`src/rtl/bjp_flush_ctrl_pkg.sv`:
```
// Shared types and widths for the branch/jump flush controller.
//   PC_SIZE / XLEN     : datapath widths
//   flush_st_e         : FSM state encoding (1 bit)
//   pc_misaligned()    : redirect target alignment check
package bjp_flush_ctrl_pkg;

  localparam int PC_SIZE        = 32;
  localparam int XLEN           = 32;
  localparam int FLUSH_ST_WIDTH = 1;

  typedef enum logic [FLUSH_ST_WIDTH-1:0] {
    FLUSH_ST_IDLE = 1'b0,
    FLUSH_ST_PEND = 1'b1
  } flush_st_e;

  // Only halfword alignment is required, so only bit 0 matters.
  function automatic logic pc_misaligned(input logic [PC_SIZE-1:0] pc);
    return pc[0];
  endfunction

endpackage

```
`src/rtl/bjp_flush_ctrl_if.sv`:
```
// Commit-result and IFU-redirect handshake bundle.
//   cmt_*   : commit result from EXU/ALU (valid/ready)
//   flush_* : PC redirect to IFU (valid/ready)
// Modports: master = EXU/IFU side, slave = flush controller.
interface bjp_flush_ctrl_if;
  import bjp_flush_ctrl_pkg::*;

  logic               cmt_i_valid;
  logic               cmt_o_ready;
  logic               cmt_i_bjp;
  logic               cmt_i_mret;
  logic               cmt_i_dret;
  logic               cmt_i_needflush;
  logic [PC_SIZE-1:0] cmt_i_flush_pc;
  logic               flush_o_valid;
  logic               flush_i_ready;
  logic [PC_SIZE-1:0] flush_o_pc;

  modport master (
    output cmt_i_valid, cmt_i_bjp, cmt_i_mret, cmt_i_dret, cmt_i_needflush,
           cmt_i_flush_pc, flush_i_ready,
    input  cmt_o_ready, flush_o_valid, flush_o_pc
  );

  modport slave (
    input  cmt_i_valid, cmt_i_bjp, cmt_i_mret, cmt_i_dret, cmt_i_needflush,
           cmt_i_flush_pc, flush_i_ready,
    output cmt_o_ready, flush_o_valid, flush_o_pc
  );

endinterface

```
`src/rtl/bjp_flush_ctrl_flush_pc_buf.sv`:
```
// Single-entry holding register for the redirect PC.
//   clk      : core clock
//   i_clear  : synchronous clear (drops entry, zeroes data)
//   i_load   : capture i_data, entry becomes valid
//   i_accept : consumer takes the entry this cycle
//   i_data   : PC to hold
//   o_valid  : entry valid
//   o_data   : held PC, stable while o_valid
module bjp_flush_ctrl_flush_pc_buf
  import bjp_flush_ctrl_pkg::*;
(
  input  logic               clk,
  input  logic               i_clear,
  input  logic               i_load,
  input  logic               i_accept,
  input  logic [PC_SIZE-1:0] i_data,
  output logic               o_valid,
  output logic [PC_SIZE-1:0] o_data
);

  logic               r_valid;
  logic [PC_SIZE-1:0] r_data;

  always_ff @(posedge clk) begin
    if (i_clear) begin
      r_valid <= 1'b0;
      r_data  <= '0;
    end else if (i_load) begin
      r_valid <= 1'b1;
      r_data  <= i_data;
    end else if (r_valid && i_accept) begin
      r_valid <= 1'b0;
    end
  end

  assign o_valid = r_valid;
  assign o_data  = r_data;

endmodule

```
`src/rtl/bjp_flush_ctrl.sv`:
```
// Commit-side flush controller: accepts branch/jump/xRET commit results,
// issues a PC redirect to the IFU and stalls commits until it is taken.
//   clk, rst          : core clock, synchronous active-high reset
//   bus (slave)       : commit handshake in, IFU redirect handshake out
//   flush_o_pend      : redirect outstanding
//   csr_o_mret_ena    : 1-cycle pulse, MRET committed
//   csr_o_dret_ena    : 1-cycle pulse, DRET committed (MRET wins if both)
//   excp_o_misalign   : 1-cycle pulse, odd redirect target, no redirect
//   excp_o_badaddr    : offending target, valid with excp_o_misalign
// Optional build macro MCU_BJP_PERF_CNT_EN adds perf_o_bjp_cnt and
// perf_o_flush_cnt event counters.
//
// state         | meaning
// FLUSH_ST_IDLE | ready for a commit, no redirect outstanding
// FLUSH_ST_PEND | redirect presented to IFU, commits stalled
module bjp_flush_ctrl
  import bjp_flush_ctrl_pkg::*;
(
  input  logic               clk,
  input  logic               rst,
  bjp_flush_ctrl_if.slave    bus,
  output logic               flush_o_pend,
  output logic               csr_o_mret_ena,
  output logic               csr_o_dret_ena,
  output logic               excp_o_misalign,
  output logic [PC_SIZE-1:0] excp_o_badaddr
`ifdef MCU_BJP_PERF_CNT_EN
  ,
  output logic [XLEN-1:0]    perf_o_bjp_cnt,
  output logic [XLEN-1:0]    perf_o_flush_cnt
`endif
);

  flush_st_e          r_state;
  logic               r_mret_ena;
  logic               r_dret_ena;
  logic               r_misalign;
  logic [PC_SIZE-1:0] r_badaddr;

  logic w_acc;
  logic w_bad_pc;
  logic w_load;
  logic w_flush_hs;

  // Ready depends on state only, so a redirect handshake and a new commit
  // can never land in the same cycle.
  assign bus.cmt_o_ready = (r_state == FLUSH_ST_IDLE);
  assign w_acc      = bus.cmt_i_valid & bus.cmt_o_ready;
  assign w_bad_pc   = pc_misaligned(bus.cmt_i_flush_pc);
  assign w_load     = w_acc & bus.cmt_i_needflush & ~w_bad_pc;
  assign w_flush_hs = (r_state == FLUSH_ST_PEND) & bus.flush_i_ready;

  always_ff @(posedge clk) begin
    if (rst) begin
      r_state    <= FLUSH_ST_IDLE;
      r_mret_ena <= 1'b0;
      r_dret_ena <= 1'b0;
      r_misalign <= 1'b0;
      r_badaddr  <= '0;
    end else begin
      case (r_state)
        FLUSH_ST_IDLE: if (w_load)     r_state <= FLUSH_ST_PEND;
        FLUSH_ST_PEND: if (w_flush_hs) r_state <= FLUSH_ST_IDLE;
        default:                       r_state <= FLUSH_ST_IDLE;
      endcase
      r_mret_ena <= w_acc & bus.cmt_i_mret;
      r_dret_ena <= w_acc & bus.cmt_i_dret & ~bus.cmt_i_mret;
      r_misalign <= w_acc & bus.cmt_i_needflush & w_bad_pc;
      if (w_acc && bus.cmt_i_needflush && w_bad_pc)
        r_badaddr <= bus.cmt_i_flush_pc;
    end
  end

  bjp_flush_ctrl_flush_pc_buf u_pc_buf (
    .clk      (clk),
    .i_clear  (rst),
    .i_load   (w_load),
    .i_accept (bus.flush_i_ready),
    .i_data   (bus.cmt_i_flush_pc),
    .o_valid  (bus.flush_o_valid),
    .o_data   (bus.flush_o_pc)
  );

  assign flush_o_pend    = (r_state == FLUSH_ST_PEND);
  assign csr_o_mret_ena  = r_mret_ena;
  assign csr_o_dret_ena  = r_dret_ena;
  assign excp_o_misalign = r_misalign;
  assign excp_o_badaddr  = r_badaddr;

`ifdef MCU_BJP_PERF_CNT_EN
  logic [XLEN-1:0] r_bjp_cnt;
  logic [XLEN-1:0] r_flush_cnt;

  always_ff @(posedge clk) begin
    if (rst) begin
      r_bjp_cnt   <= '0;
      r_flush_cnt <= '0;
    end else begin
      if (w_acc && bus.cmt_i_bjp) r_bjp_cnt   <= r_bjp_cnt + 1'b1;
      if (w_flush_hs)             r_flush_cnt <= r_flush_cnt + 1'b1;
    end
  end

  assign perf_o_bjp_cnt   = r_bjp_cnt;
  assign perf_o_flush_cnt = r_flush_cnt;
`endif

endmodule

```
`src/flat_wrapper.sv`:
```
// flat-port wrapper written by rule: the top's interface ports become plain ports
module bjp_flush_ctrl_flat import bjp_flush_ctrl_pkg::*;
  (clk, rst, flush_o_pend, csr_o_mret_ena, csr_o_dret_ena, excp_o_misalign, excp_o_badaddr, bus_cmt_i_valid, bus_cmt_i_bjp, bus_cmt_i_mret, bus_cmt_i_dret, bus_cmt_i_needflush, bus_cmt_i_flush_pc, bus_flush_i_ready, bus_cmt_o_ready, bus_flush_o_valid, bus_flush_o_pc);
  bjp_flush_ctrl_if bus_i ();
  input  logic clk;
  input  logic rst;
  output logic flush_o_pend;
  output logic csr_o_mret_ena;
  output logic csr_o_dret_ena;
  output logic excp_o_misalign;
  output logic [PC_SIZE-1:0] excp_o_badaddr;
  input wire logic [$bits(bus_i.cmt_i_valid)-1:0] bus_cmt_i_valid;
  input wire logic [$bits(bus_i.cmt_i_bjp)-1:0] bus_cmt_i_bjp;
  input wire logic [$bits(bus_i.cmt_i_mret)-1:0] bus_cmt_i_mret;
  input wire logic [$bits(bus_i.cmt_i_dret)-1:0] bus_cmt_i_dret;
  input wire logic [$bits(bus_i.cmt_i_needflush)-1:0] bus_cmt_i_needflush;
  input wire logic [$bits(bus_i.cmt_i_flush_pc)-1:0] bus_cmt_i_flush_pc;
  input wire logic [$bits(bus_i.flush_i_ready)-1:0] bus_flush_i_ready;
  output wire logic [$bits(bus_i.cmt_o_ready)-1:0] bus_cmt_o_ready;
  output wire logic [$bits(bus_i.flush_o_valid)-1:0] bus_flush_o_valid;
  output wire logic [$bits(bus_i.flush_o_pc)-1:0] bus_flush_o_pc;
  assign bus_i.cmt_i_valid = bus_cmt_i_valid;
  assign bus_i.cmt_i_bjp = bus_cmt_i_bjp;
  assign bus_i.cmt_i_mret = bus_cmt_i_mret;
  assign bus_i.cmt_i_dret = bus_cmt_i_dret;
  assign bus_i.cmt_i_needflush = bus_cmt_i_needflush;
  assign bus_i.cmt_i_flush_pc = bus_cmt_i_flush_pc;
  assign bus_i.flush_i_ready = bus_flush_i_ready;
  assign bus_cmt_o_ready = bus_i.cmt_o_ready;
  assign bus_flush_o_valid = bus_i.flush_o_valid;
  assign bus_flush_o_pc = bus_i.flush_o_pc;
  bjp_flush_ctrl u_core (.clk(clk), .rst(rst), .bus(bus_i), .flush_o_pend(flush_o_pend), .csr_o_mret_ena(csr_o_mret_ena), .csr_o_dret_ena(csr_o_dret_ena), .excp_o_misalign(excp_o_misalign), .excp_o_badaddr(excp_o_badaddr));
endmodule
```
`config.mk`:
```
export PLATFORM = asap7
export DESIGN_NAME = bjp_flush_ctrl_flat
export DESIGN_NICKNAME = d
export VERILOG_FILES = /design/src/rtl/bjp_flush_ctrl_pkg.sv /design/src/rtl/bjp_flush_ctrl_if.sv /design/src/rtl/bjp_flush_ctrl_flush_pc_buf.sv /design/src/rtl/bjp_flush_ctrl.sv /design/src/flat_wrapper.sv
export SDC_FILE = /design/constraint.sdc
export NUM_CORES = 1
export LEC_CHECK = 0
export BUFFER_PORTS_ARGS = -buffer_cell BUFx2_ASAP7_75t_R
export CELL_PAD_IN_SITES_DETAIL_PLACEMENT = 2
export CELL_PAD_IN_SITES_GLOBAL_PLACEMENT = 2
export CORE_MARGIN = 2.5
export CORE_UTILIZATION = 28
export CORNER = BC
export CTS_CLUSTER_SIZE = 28
export DETAILED_ROUTE_END_ITERATION = 10
export PLACE_DENSITY_LB_ADDON = 0.05
export SETUP_SLACK_MARGIN = 15.0
export SLEW_MARGIN = 20
export SYNTH_ARGS = -nofsm -noshare
export SYNTH_HDL_FRONTEND = slang
export SYNTH_HIERARCHICAL = 1
export SYNTH_MINIMUM_KEEP_SIZE = 0
export SYNTH_SLANG_ARGS = --single-unit
export TNS_END_PERCENT = 1
```
`constraint.sdc`:
```
# times in ps, capacitances in fF
create_clock -name clk -period 150 [get_ports clk]
set_input_delay 30 -clock clk [delete_from_list [all_inputs] [get_ports clk]]
set_output_delay 30 -clock clk [all_outputs]
set_load 5 [all_outputs]
```
Yosys cells after proc, flatten, opt, wreduce, memory -nomap -nowiden
Index checks and enable logic that the tools add are counted.
{"block": "totals", "register_bits": 69, "output_inout_bits": 70, "elab_cells": 27}
{"block": "op_classes", "n_reduce_logical": 4, "muxes": 5, "bitwise_logic": 11}
{"operator": "1-bit bitwise AND", "count": 8}
{"operator": "1-bit 2-to-1 mux", "count": 4}
{"operator": "1-bit logical AND", "count": 3}
{"operator": "1-bit NOT", "count": 3}
{"operator": "1-bit one-hot mux with 2 select lines", "count": 1}
{"operator": "2-bit nonzero test", "count": 1}

Depth between registers and ports, before layout
Gate-level depths: netlist (run 1).
{"block": "depth", "depth_word": 6, "mapped_depth": 6, "depth_no_buf": 4}

Hierarchy
Netlist (run 1), hierarchy kept.
{"module": "bjp_flush_ctrl_flush_pc_buf", "cells_each": 175, "area_per_inst_um2": 21.331, "n_inst": 1}
{"module": "bjp_flush_ctrl", "cells_each": 156, "area_per_inst_um2": 20.485, "n_inst": 1}

Worst setup path after synthesis (run 1)
Ideal clock, no wire load.
{"block": "synth_path", "path_kind": "register to register", "start": "register u_core.r_state, in the netlist u_core/flush_o_pend", "end": "register u_core.u_pc_buf.r_data[10], in the netlist u_core/u_pc_buf/o_data[10]", "required_time_ps": 134.9, "path_slack_ps": -33.9, "stages_incl_launch_ff": 7, "arrival_time_ps": 168.9, "cell_sequence": "DFFHQNx1 > AND3x1 > AND2x2 > BUFx6f > BUFx6f > AND2x2 > OA21x2"}
{"block": "synth_via", "elab_chain_len": 4}
{"item": "start: declaration", "line": "bjp_flush_ctrl.sv:34", "text": "flush_st_e r_state;"}
{"item": "start signal: assignment", "line": "bjp_flush_ctrl.sv:55", "text": "r_state <= FLUSH_ST_IDLE;"}
{"item": "start signal: assignment", "line": "bjp_flush_ctrl.sv:62", "text": "FLUSH_ST_IDLE: if (w_load) r_state <= FLUSH_ST_PEND;"}
{"item": "start signal: assignment", "line": "bjp_flush_ctrl.sv:63", "text": "FLUSH_ST_PEND: if (w_flush_hs) r_state <= FLUSH_ST_IDLE;"}
{"item": "1-bit NOT", "line": "bjp_flush_ctrl.sv:47", "text": "assign bus.cmt_o_ready = (r_state == FLUSH_ST_IDLE);"}
{"item": "1-bit bitwise AND", "line": "bjp_flush_ctrl.sv:48", "text": "assign w_acc = bus.cmt_i_valid & bus.cmt_o_ready;"}
{"item": "1-bit bitwise AND (2 in series)", "line": "bjp_flush_ctrl.sv:50", "text": "assign w_load = w_acc & bus.cmt_i_needflush & ~w_bad_pc;"}
{"item": "named net u_core.w_load", "line": "bjp_flush_ctrl.sv:42", "text": "logic w_load;"}
{"item": "end signal: assignment", "line": "bjp_flush_ctrl_flush_pc_buf.sv:30", "text": "r_data <= i_data;"}
{"item": "end: declaration", "line": "bjp_flush_ctrl_flush_pc_buf.sv:22", "text": "logic [PC_SIZE-1:0] r_data;"}
The timed path passes the listed nets, and every way through them passes these cells.
A chain may end at the register's enable or synchronous reset.

Worst setup path after layout (run 1)
{"block": "layout_path", "start": "register u_core.r_state, in the netlist u_core/flush_o_pend", "end": "register u_core.r_badaddr[4], in the netlist u_core/excp_o_badaddr[4]"}
{"block": "layout_via", "elab_chain_len": 4}
{"item": "1-bit NOT", "line": "bjp_flush_ctrl.sv:47"}
{"item": "1-bit bitwise AND", "line": "bjp_flush_ctrl.sv:48"}
{"item": "1-bit logical AND (2 in series)", "line": "bjp_flush_ctrl.sv:69", "text": "if (w_acc && bus.cmt_i_needflush && w_bad_pc)"}
{"item": "end signal: assignment", "line": "bjp_flush_ctrl.sv:70", "text": "r_badaddr <= bus.cmt_i_flush_pc;"}
{"item": "end: declaration", "line": "bjp_flush_ctrl.sv:38", "text": "logic [PC_SIZE-1:0] r_badaddr;"}
Every way passes these cells.

==> metrics.txt, run 1 <==
status complete, but fails checks; failing checks negative setup slack; Die ar. just under 300 µm²; Peak Freq between 6000 and 7000 MHz; most frequent cells in the layout 78 x BUFx3, 73 x INVx1, 68 x DFFHQNx1, 57 x BUFx2, 35 x OA21x2; most common cell after layout, fill and taps aside BUFx3; Total GRT Usage under 10%; wire per inst 2.12 µm; Num CTS Buffers 9; Worst Setup Start Kind flip-flop; clk sink count 69; core area 144 µm²; Pleak between 30 and 40 nW; Seq/Total Area, Yosys between 40 and 50%; Ys Warns 34; share of cells above drive strength 1 about three fifths; Yosys cell types 14; WL M4 around 150 µm; Finished Cell Area around 56 µm²; pwr dens 27400 nW/µm²; Worst Tran Pin Value approximately 40 ps; Critical Path Sink Type flip-flop; Synth Cell Area around 42 µm²; WL M2 between 400 and 500 µm; unrepaired setup endpoints after global routing yes; CTS clk-pin slew, worst paths around 17 ps; Final Hold Viols 0; Slew Viols, Final 0; Pre-Repair DR Iteration Count 3; Post-Syn Instances 331; Max VDD drop just under 0.005 V; n_diodes 0; CTS tree done; worst skew pair latency about 46 ps; Hold Path Class input port to flip-flop; M2 usage between 8 and 9%; total power around 0.0015 W; Vias 3035; die width ~17 µm; Crit Path Category flip-flop to flip-flop; Placed Area 52.0 µm²; Max-Slew Margin vs Limit between 80 and 90%; Max Root-Sink Buffers 2; gp weighted congestion around 0.52; Post-DP HPWL around 870 µm; Final Cycle Share 111%; Worst Skew about 2.5 ps; initial DRC count 33; Mapped Avg Cell Area between 0.1 and 0.15 µm²; Req. time, crit path about 190 ps; largest net degree at the start of global routing 37; min Tclk post-route ~170 ps; vias in the first global route approximately 3200; Top Usage Layer GRT M3; first-pass GRT wire length 1.78 mm; Synth Register Bits between 60 and 70; Worst Slack Setup Final -16.0 ps; critical path peak fanout 11; IO Count between 100 and 150; Initial Util roughly 29%; Die Y about 17 µm; CP Data Arrival Time slightly above 200 ps; I/O Buffers 108; residual DRC count 0; Detail Route Antenna Nets 0; Layout Nets around 500; M4 usage 3.66%; GR Util M3 8.63%; H-tree depth 3; GRT overflow 0; row count 44; clock root cell BUFx4; Max Cap Viol 0; setup violators final 66; syn_nets about 370; WL final approximately 1.2 mm; Syn-to-layout area delta 34.2%; vias per cell 5.47; M3 WL 489 µm
stage by stage:
stage          util (%)  setup TNS, ps  cells  setup slack [ps]  hold WS, ps
6_report           38.9           -665    555             -16.0         2.84
4_1_cts            38.4           -638    545             -13.7        0.776
5_1_grt            38.9          -1044    555             -20.1       0.0204
3_3_place_gp       36.1           -418    524             -9.26         45.1
2_1_floorplan         -           -923    331             -22.7         30.8
3_5_place_dp       36.1           -446    524             -10.5         45.1
critical path, stage by stage, from the launching register on:
cell      delay, ps
DFFHQNx2         43
BUFx3            15
BUFx3            12
AND4x2           28
BUFx3            22
OR2x2            17
OA211x2          19
report_power, final:
part | leakage, nW | internal (W) | switching (W) | total, W
clock network | 1.36 | 0.000274 | 0.000241 | 0.000516
registers | 11.3 | 0.000733 | 0.0000133 | 0.000746
logic | 26.5 | 0.000141 | 0.000136 | 0.000277
total | 39.2 | 0.00115 | 0.000391 | 0.00154
path summary, 6_finish.rpt:
kind	depth (start not counted)	slack, ps	endpoint	start
worst max-delay path	6	-16	u_core/excp_o_badaddr[4]	u_core/flush_o_pend
worst max register to register	6	-16	u_core/excp_o_badaddr[4]	u_core/flush_o_pend
worst min register to register	2	49	u_core/excp_o_badaddr[0]	u_core/excp_o_badaddr[0]
worst min-delay path	2	3	u_core/excp_o_badaddr[15]	bus_cmt_i_flush_pc[15]
what timing repair did:
item                       in CTS  in global routing
hold buffers                    2                 10
cloned                          2                  0
hold endpoints to repair        2                 10
setup buffers                   1                  0
gates resized for setup        73                  2
setup endpoints to repair     137                137
metal layers:
metal | up-vias | share of wire (%)
M7 | - | 0
M6 | 0 | 0
M5 | 0 | 11
M4 | 84 | 13
M3 | 141 | 42
M2 | 1539 | 35
M1 | 1271 | -
Yosys cell counts (all sizes together):
cell	number	area (µm²)
DFFHQN	69	20.1
AND2	34	2.97
AND4	2	0.233
OR2	31	2.80
AND3	1	0.0875
OA21	35	3.57
BUF	19	2.04
OA211	31	3.62
NOR2	34	2.97
AND5	1	0.117
INV	73	3.19
NAND2	1	0.0875
layout make-up:
| cell class | count | area (µm²) |
|---|---|---|
| fillers | 930 | 88.2 |
| flip-flops and latches | 69 | 20.1 |
| multi-input cells | 170 | 16.6 |
| repair buffers | 139 | 11.9 |
| inverters | 73 | 3.19 |
| well taps | 88 | 2.57 |
| clock buffers | 16 | 1.75 |
cells by family (layout without fill, tap and decap cells):
family	count (synthesis)	after routing	share of synthesized area, %
DFF	69	69	48.1
buffers and inverters	92	228	12.5
AOI/OAI and AO/OA	66	66	17.2
and+or+nand+nor	104	104	22.2
state kept, by name, indices dropped and copies added, names as in the netlist:
name                     count
u_core/excp_o_badaddr       32
u_core/u_pc_buf/o_data      32
u_core/csr_o_dret_ena        1
u_core/csr_o_mret_ena        1
u_core/excp_o_misalign       1
u_core/flush_o_pend          1
u_core/u_pc_buf/o_valid      1
(Power assumes the default switching activity.)
==> run 2: changes to the inputs <==
--- a/config.mk
+++ b/config.mk
@@ -14,6 +14,7 @@
 export CTS_CLUSTER_SIZE = 28
 export DETAILED_ROUTE_END_ITERATION = 10
 export PLACE_DENSITY_LB_ADDON = 0.05
+export REMOVE_ABC_BUFFERS = 1
 export SETUP_SLACK_MARGIN = 15.0
 export SLEW_MARGIN = 20
 export SYNTH_ARGS = -nofsm -noshare
==> metrics.txt, run 2 (synthesis results as in run 1) <==
Pleak 41.7 nW (+6.4%); Final Hold Viols 0 (unchanged); Max-Slew Margin vs Limit 87.9% (about the same); pwr dens 26500 nW/µm² (-3.3%); Critical R2R Launch u_core/flush_o_pend; n_diodes 0 (unchanged); Die Y 17.2 µm (unchanged); Num CTS Buffers 9 (unchanged); Worst Slack Setup Final -14.0 ps (+2.06 ps); failing checks negative setup slack; WL final 1.17 mm (-0.94%); largest net degree at the start of global routing 21 (-43%); Layout Nets 499 (-0.60%); CTS clk-pin slew, worst paths 17 ps (about the same); Initial Util 29.0% (unchanged); hold_ws 3.23 ps (+0.389 ps); Hold Path Class input port to flip-flop; initial DRC count 43 (+30%); die width 17.2 µm (unchanged); Peak Freq 6100 MHz (+1.3%); residual DRC count 0 (unchanged); status complete, but fails checks; Max Root-Sink Buffers 2 (unchanged); vias per cell 5.43 (-0.62%); clock root cell BUFx4; Critical Path Sink Type output port; Crit Path Category flip-flop to output port; Vias 3000 (-1.2%); core area 144 µm² (unchanged); final core occ 40.0% (+1.1 points); Syn-to-layout area delta 38.0%; row count 44 (unchanged); Die ar. 297 µm² (unchanged); Worst Min Path Start bus_cmt_i_flush_pc[10]; first-pass GRT wire length 1.77 mm (-0.39%); CTS tree done; Worst Setup Start Kind flip-flop; Max VDD drop 0.00607 V (+24%); Detail Route Antenna Nets 0 (unchanged); CP startpoint u_core/flush_o_pend; worst skew pair latency 46 ps (about the same); gp weighted congestion 0.532 (+3.0%); Worst Tran Pin Value 38.8 ps (-0.233 ps); total power 0.00153 W (-0.61%); H-tree depth 3 (unchanged); Final Cycle Share 109% (-1.4 points); min Tclk post-route 164 ps (-2.06 ps); GRT overflow 0 (unchanged); vias in the first global route 3252 (+1.1%); Post-DP HPWL 917 µm (+4.8%); fillers 933 (+0.32%); wire per inst 2.11 µm (-0.40%); most frequent cells in the layout 78 x BUFx3, 72 x INVx1, 69 x DFFHQNx1, 52 x BUFx2, 35 x OA21x2; unrepaired setup endpoints after global routing yes; Finished Cell Area 57.7 µm² (+2.8%); setup violators final 18 (-73%); Total GRT Usage 4.90% (-0.019 points); Placed Area 52.2 µm² (+0.31%); CP Data Arrival Time 134 ps (-71 ps); share of cells above drive strength 1 61.6% (-0.25 points); Req. time, crit path 120 ps (-69 ps); Slew Viols, Final 0 (unchanged); Max Cap Viol 0 (unchanged); Worst Skew 2.34 ps (-0.120 ps); most common cell after layout, fill and taps aside BUFx3; IO Count 110 (unchanged); I/O Buffers 108 (unchanged); clk sink count 69 (unchanged); Pre-Repair DR Iteration Count 4 (+1); critical path peak fanout 4 (-7)
## run 2: routing by layer
layer  wire, µm  up-vias  global-route usage, %  share of wire (%)
M7            0        -                      0                  0
M6            0        0                      0                  0
M5           95        0                   3.10                8.2
M4          163       73                   3.99                 14
M3          485      142                   8.61                 42
M2          420     1520                   8.68                 36
M1            -     1265                      -                  -
## run 2: timing repair
item                       in CTS  in global routing
cloned                          0                  0
setup buffers                   2                  0
pin swaps                      64                 37
hold endpoints to repair        2                  5
resized for setup             103                  2
hold buffers                    3                  5
setup endpoints to repair     133                135
## run 2: layout make-up
type                            count  area (µm²)  area share, %
Clock buffer                       16        1.68           2.91
Inverter                           73        3.22           5.59
Multi-Input combinational cell    170        18.0           31.2
Sequential cell                    69        20.1           34.9
Tap cell                           88        2.57           4.45
Timing Repair Buffer              136        12.1           21.0
## run 2: report_power, final
group	switching (W)	total (W)	internal, W
sequential	0.0000134	0.000746	0.000732
combinational	0.000140	0.000288	0.000148
clock	0.000242	0.000495	0.000253
## run 2: worst paths after layout
kind	slack [ps]	depth (start not counted)	to
max	-14	4	flush_o_pend
min	3	2	u_core/excp_o_badaddr[10]
max reg2reg	-2	5	u_core/excp_o_badaddr[24]
min reg2reg	48	2	u_core/excp_o_badaddr[0]
## run 2: critical path, stage by stage (launching register included)
cell and delay, ps:
DFFHQNx1 39, BUFx3 17, BUFx6f 13, INVx3 5, BUFx6f 12
## run 2: through the flow
stage	worst slack, ps	std cells	setup TNS (ps)
final	-14.0	552	-40.4
after CTS	-16.2	547	-35.0
after global routing	-20.0	552	-140
after floorplan	-82.7	312	-3844
after global placement	-12.4	526	-348
after detailed placement	-13.1	526	-372
==> run 3: changes to the inputs <==
--- a/config.mk
+++ b/config.mk
@@ -16,6 +16,7 @@
 export PLACE_DENSITY_LB_ADDON = 0.05
 export REMOVE_ABC_BUFFERS = 1
 export SETUP_SLACK_MARGIN = 15.0
+export SKIP_LAST_GASP = 1
 export SLEW_MARGIN = 20
 export SYNTH_ARGS = -nofsm -noshare
 export SYNTH_HDL_FRONTEND = slang
==> metrics.txt, run 3 (synthesis results as in run 1) <==
largest net degree at the start of global routing 21 (unchanged); Hold Path Class input port to flip-flop; M3 WL 482 µm (-0.62%); Crit Path Category flip-flop to output port; worst skew pair latency 46 ps (about the same); most frequent cells in the layout 126 x BUFx2, 72 x INVx1, 69 x DFFHQNx1, 35 x OA21x2; Syn-to-layout area delta 32.5%; share of cells above drive strength 1 62.3% (+0.65 points); Post-DP HPWL 917 µm (unchanged); GRT overflow 0 (unchanged); Die ar. 297 µm² (unchanged); residual DRC count 0 (unchanged); core area 144 µm² (unchanged); WL final 1.17 mm (unchanged); Max VDD drop 0.00576 V (-5.1%); Worst Tran Pin Value 37.6 ps (-1.21 ps); H-tree depth 3 (unchanged); Pre-Repair DR Iteration Count 4 (unchanged); wire per inst 2.08 µm (-1.4%); Worst Slack Setup Final -14.2 ps (-0.261 ps); n_diodes 0 (unchanged); Peak Freq 6090 MHz (-0.16%); Num CTS Buffers 9 (unchanged); die width 17.2 µm (unchanged); switching pwr 0.000390 W (-1.3%); Vias 3017 (+0.57%); most common cell after layout, fill and taps aside BUFx2; Final Cycle Share 109% (+0.17 points); I/O Buffers 108 (unchanged); Placement Setup Slack -13.1 ps (unchanged); failing checks negative setup slack; WL M2 421 µm (+0.24%); Slew Viols, Final 0 (unchanged); Internal 0.00112 W (-1.4%); non-filler cells, final 560 (+1.4%); initial DRC count 56 (+30%); WL M4 165 µm (+1.2%); IO Count 110 (unchanged); Switching Fraction 25.9% (about the same); row count 44 (unchanged); Comb pwr share 17.7% (-1.1 points); Layout Nets 507 (+1.6%); Req. time, crit path 120 ps (about the same); Die Y 17.2 µm (unchanged); Worst Setup Start Kind flip-flop; clock root cell BUFx4; Critical Path Sink Type output port; vias in the first global route 3223 (-0.89%); placed cells 526 (unchanged); uppermost layer routed M5; Final Hold Viols 0 (unchanged); vias per cell 5.39 (-0.87%); gp weighted congestion 0.532 (unchanged); min Tclk post-route 164 ps (+0.261 ps); setup violators final 32 (+14); CP Data Arrival Time 134 ps (about the same); unrepaired setup endpoints after global routing yes; Detail Route Antenna Nets 0 (unchanged); clk sink count 69 (unchanged); Reg power frac 49.5% (+0.7 points); Worst Skew 2.35 ps (+0.0101 ps); Max Root-Sink Buffers 2 (unchanged); fillers 939 (+0.64%); Max Cap Viol 0 (unchanged); Clock Power Share 32.8% (+0.4 points); Max-Slew Margin vs Limit 88.3% (+0.38 points); CTS tree done; pwr dens 27200 nW/µm² (+2.7%); first-pass GRT wire length 1.75 mm (-0.90%); final core occ 38.4% (-1.6 points); Initial Util 29.0% (unchanged); Pleak 37.4 nW (-10%); status complete, but fails checks; CTS clk-pin slew, worst paths 16 ps (about the same); Total GRT Usage 4.87% (-0.037 points); critical path peak fanout 4 (unchanged)
run 3: power groups by stage:
stage	Sequential [W]	Clock [W]	Combinational, W
global placement	0.000770	0	0.000258
global route	0.000746	0.000533	0.000282
finish	0.000746	0.000495	0.000267
detailed placement	0.000770	0	0.000260
floorplan	0.000770	0	0.000165
CTS	0.000746	0.000509	0.000265
run 3: layout make-up:
cell class | instances | area, µm² | area share [%]
timing repair buffer | 144 | 11.3 | 20.5
clock buffer | 16 | 1.68 | 3.03
tap | 88 | 2.57 | 4.63
sequential | 69 | 20.1 | 36.3
inverter | 73 | 3.22 | 5.82
multi-input combinational | 170 | 16.5 | 29.7
run 3: repair_timing:
action                                  CTS  global route
endpoints found under the setup margin  133           135
setup buffers                             2             0
hold endpoints to repair                  2            13
gates resized for setup                   8             0
hold buffers                              3            13
run 3: through the flow:
step / power [W] / instance area, µm² / TNS, ps / hold slack (ps)
global route: 0.00156 / 55.4 / -396 / 0.0640
CTS: 0.00152 / 54.4 / -58.3 / 0.815
global placement: 0.00103 / 52.2 / -348 / 44.4
finish: 0.00151 / 55.4 / -63.7 / 3.45
detailed placement: 0.00103 / 52.2 / -372 / 45.0
floorplan: 0.000935 / 39.8 / -3844 / 30.8
run 3: critical path, stage by stage, from the launching register on:
cell      delay [ps]
DFFHQNx1          39
BUFx3             17
BUFx6f            13
INVx3              5
BUFx6f            12
run 3: layer usage:
metal	global-route usage, %	vias up
M1	-	1281
M2	8.60	1506
M3	8.50	151
M4	4.01	79
M5	3.12	0
M6	0	0
M7	0	-
run 3: path summary, 6_finish.rpt:
| check | depth (start not counted) | slack, ps | start | to |
|---|---|---|---|---|
| min | 2 | 3 | bus_cmt_i_flush_pc[28] | u_core/excp_o_badaddr[28] |
| max reg2reg | 5 | -2 | u_core/flush_o_pend | u_core/u_pc_buf/o_data[13] |
| min reg2reg | 2 | 47 | u_core/excp_o_badaddr[0] | u_core/excp_o_badaddr[0] |
| max | 4 | -14 | u_core/flush_o_pend | flush_o_pend |
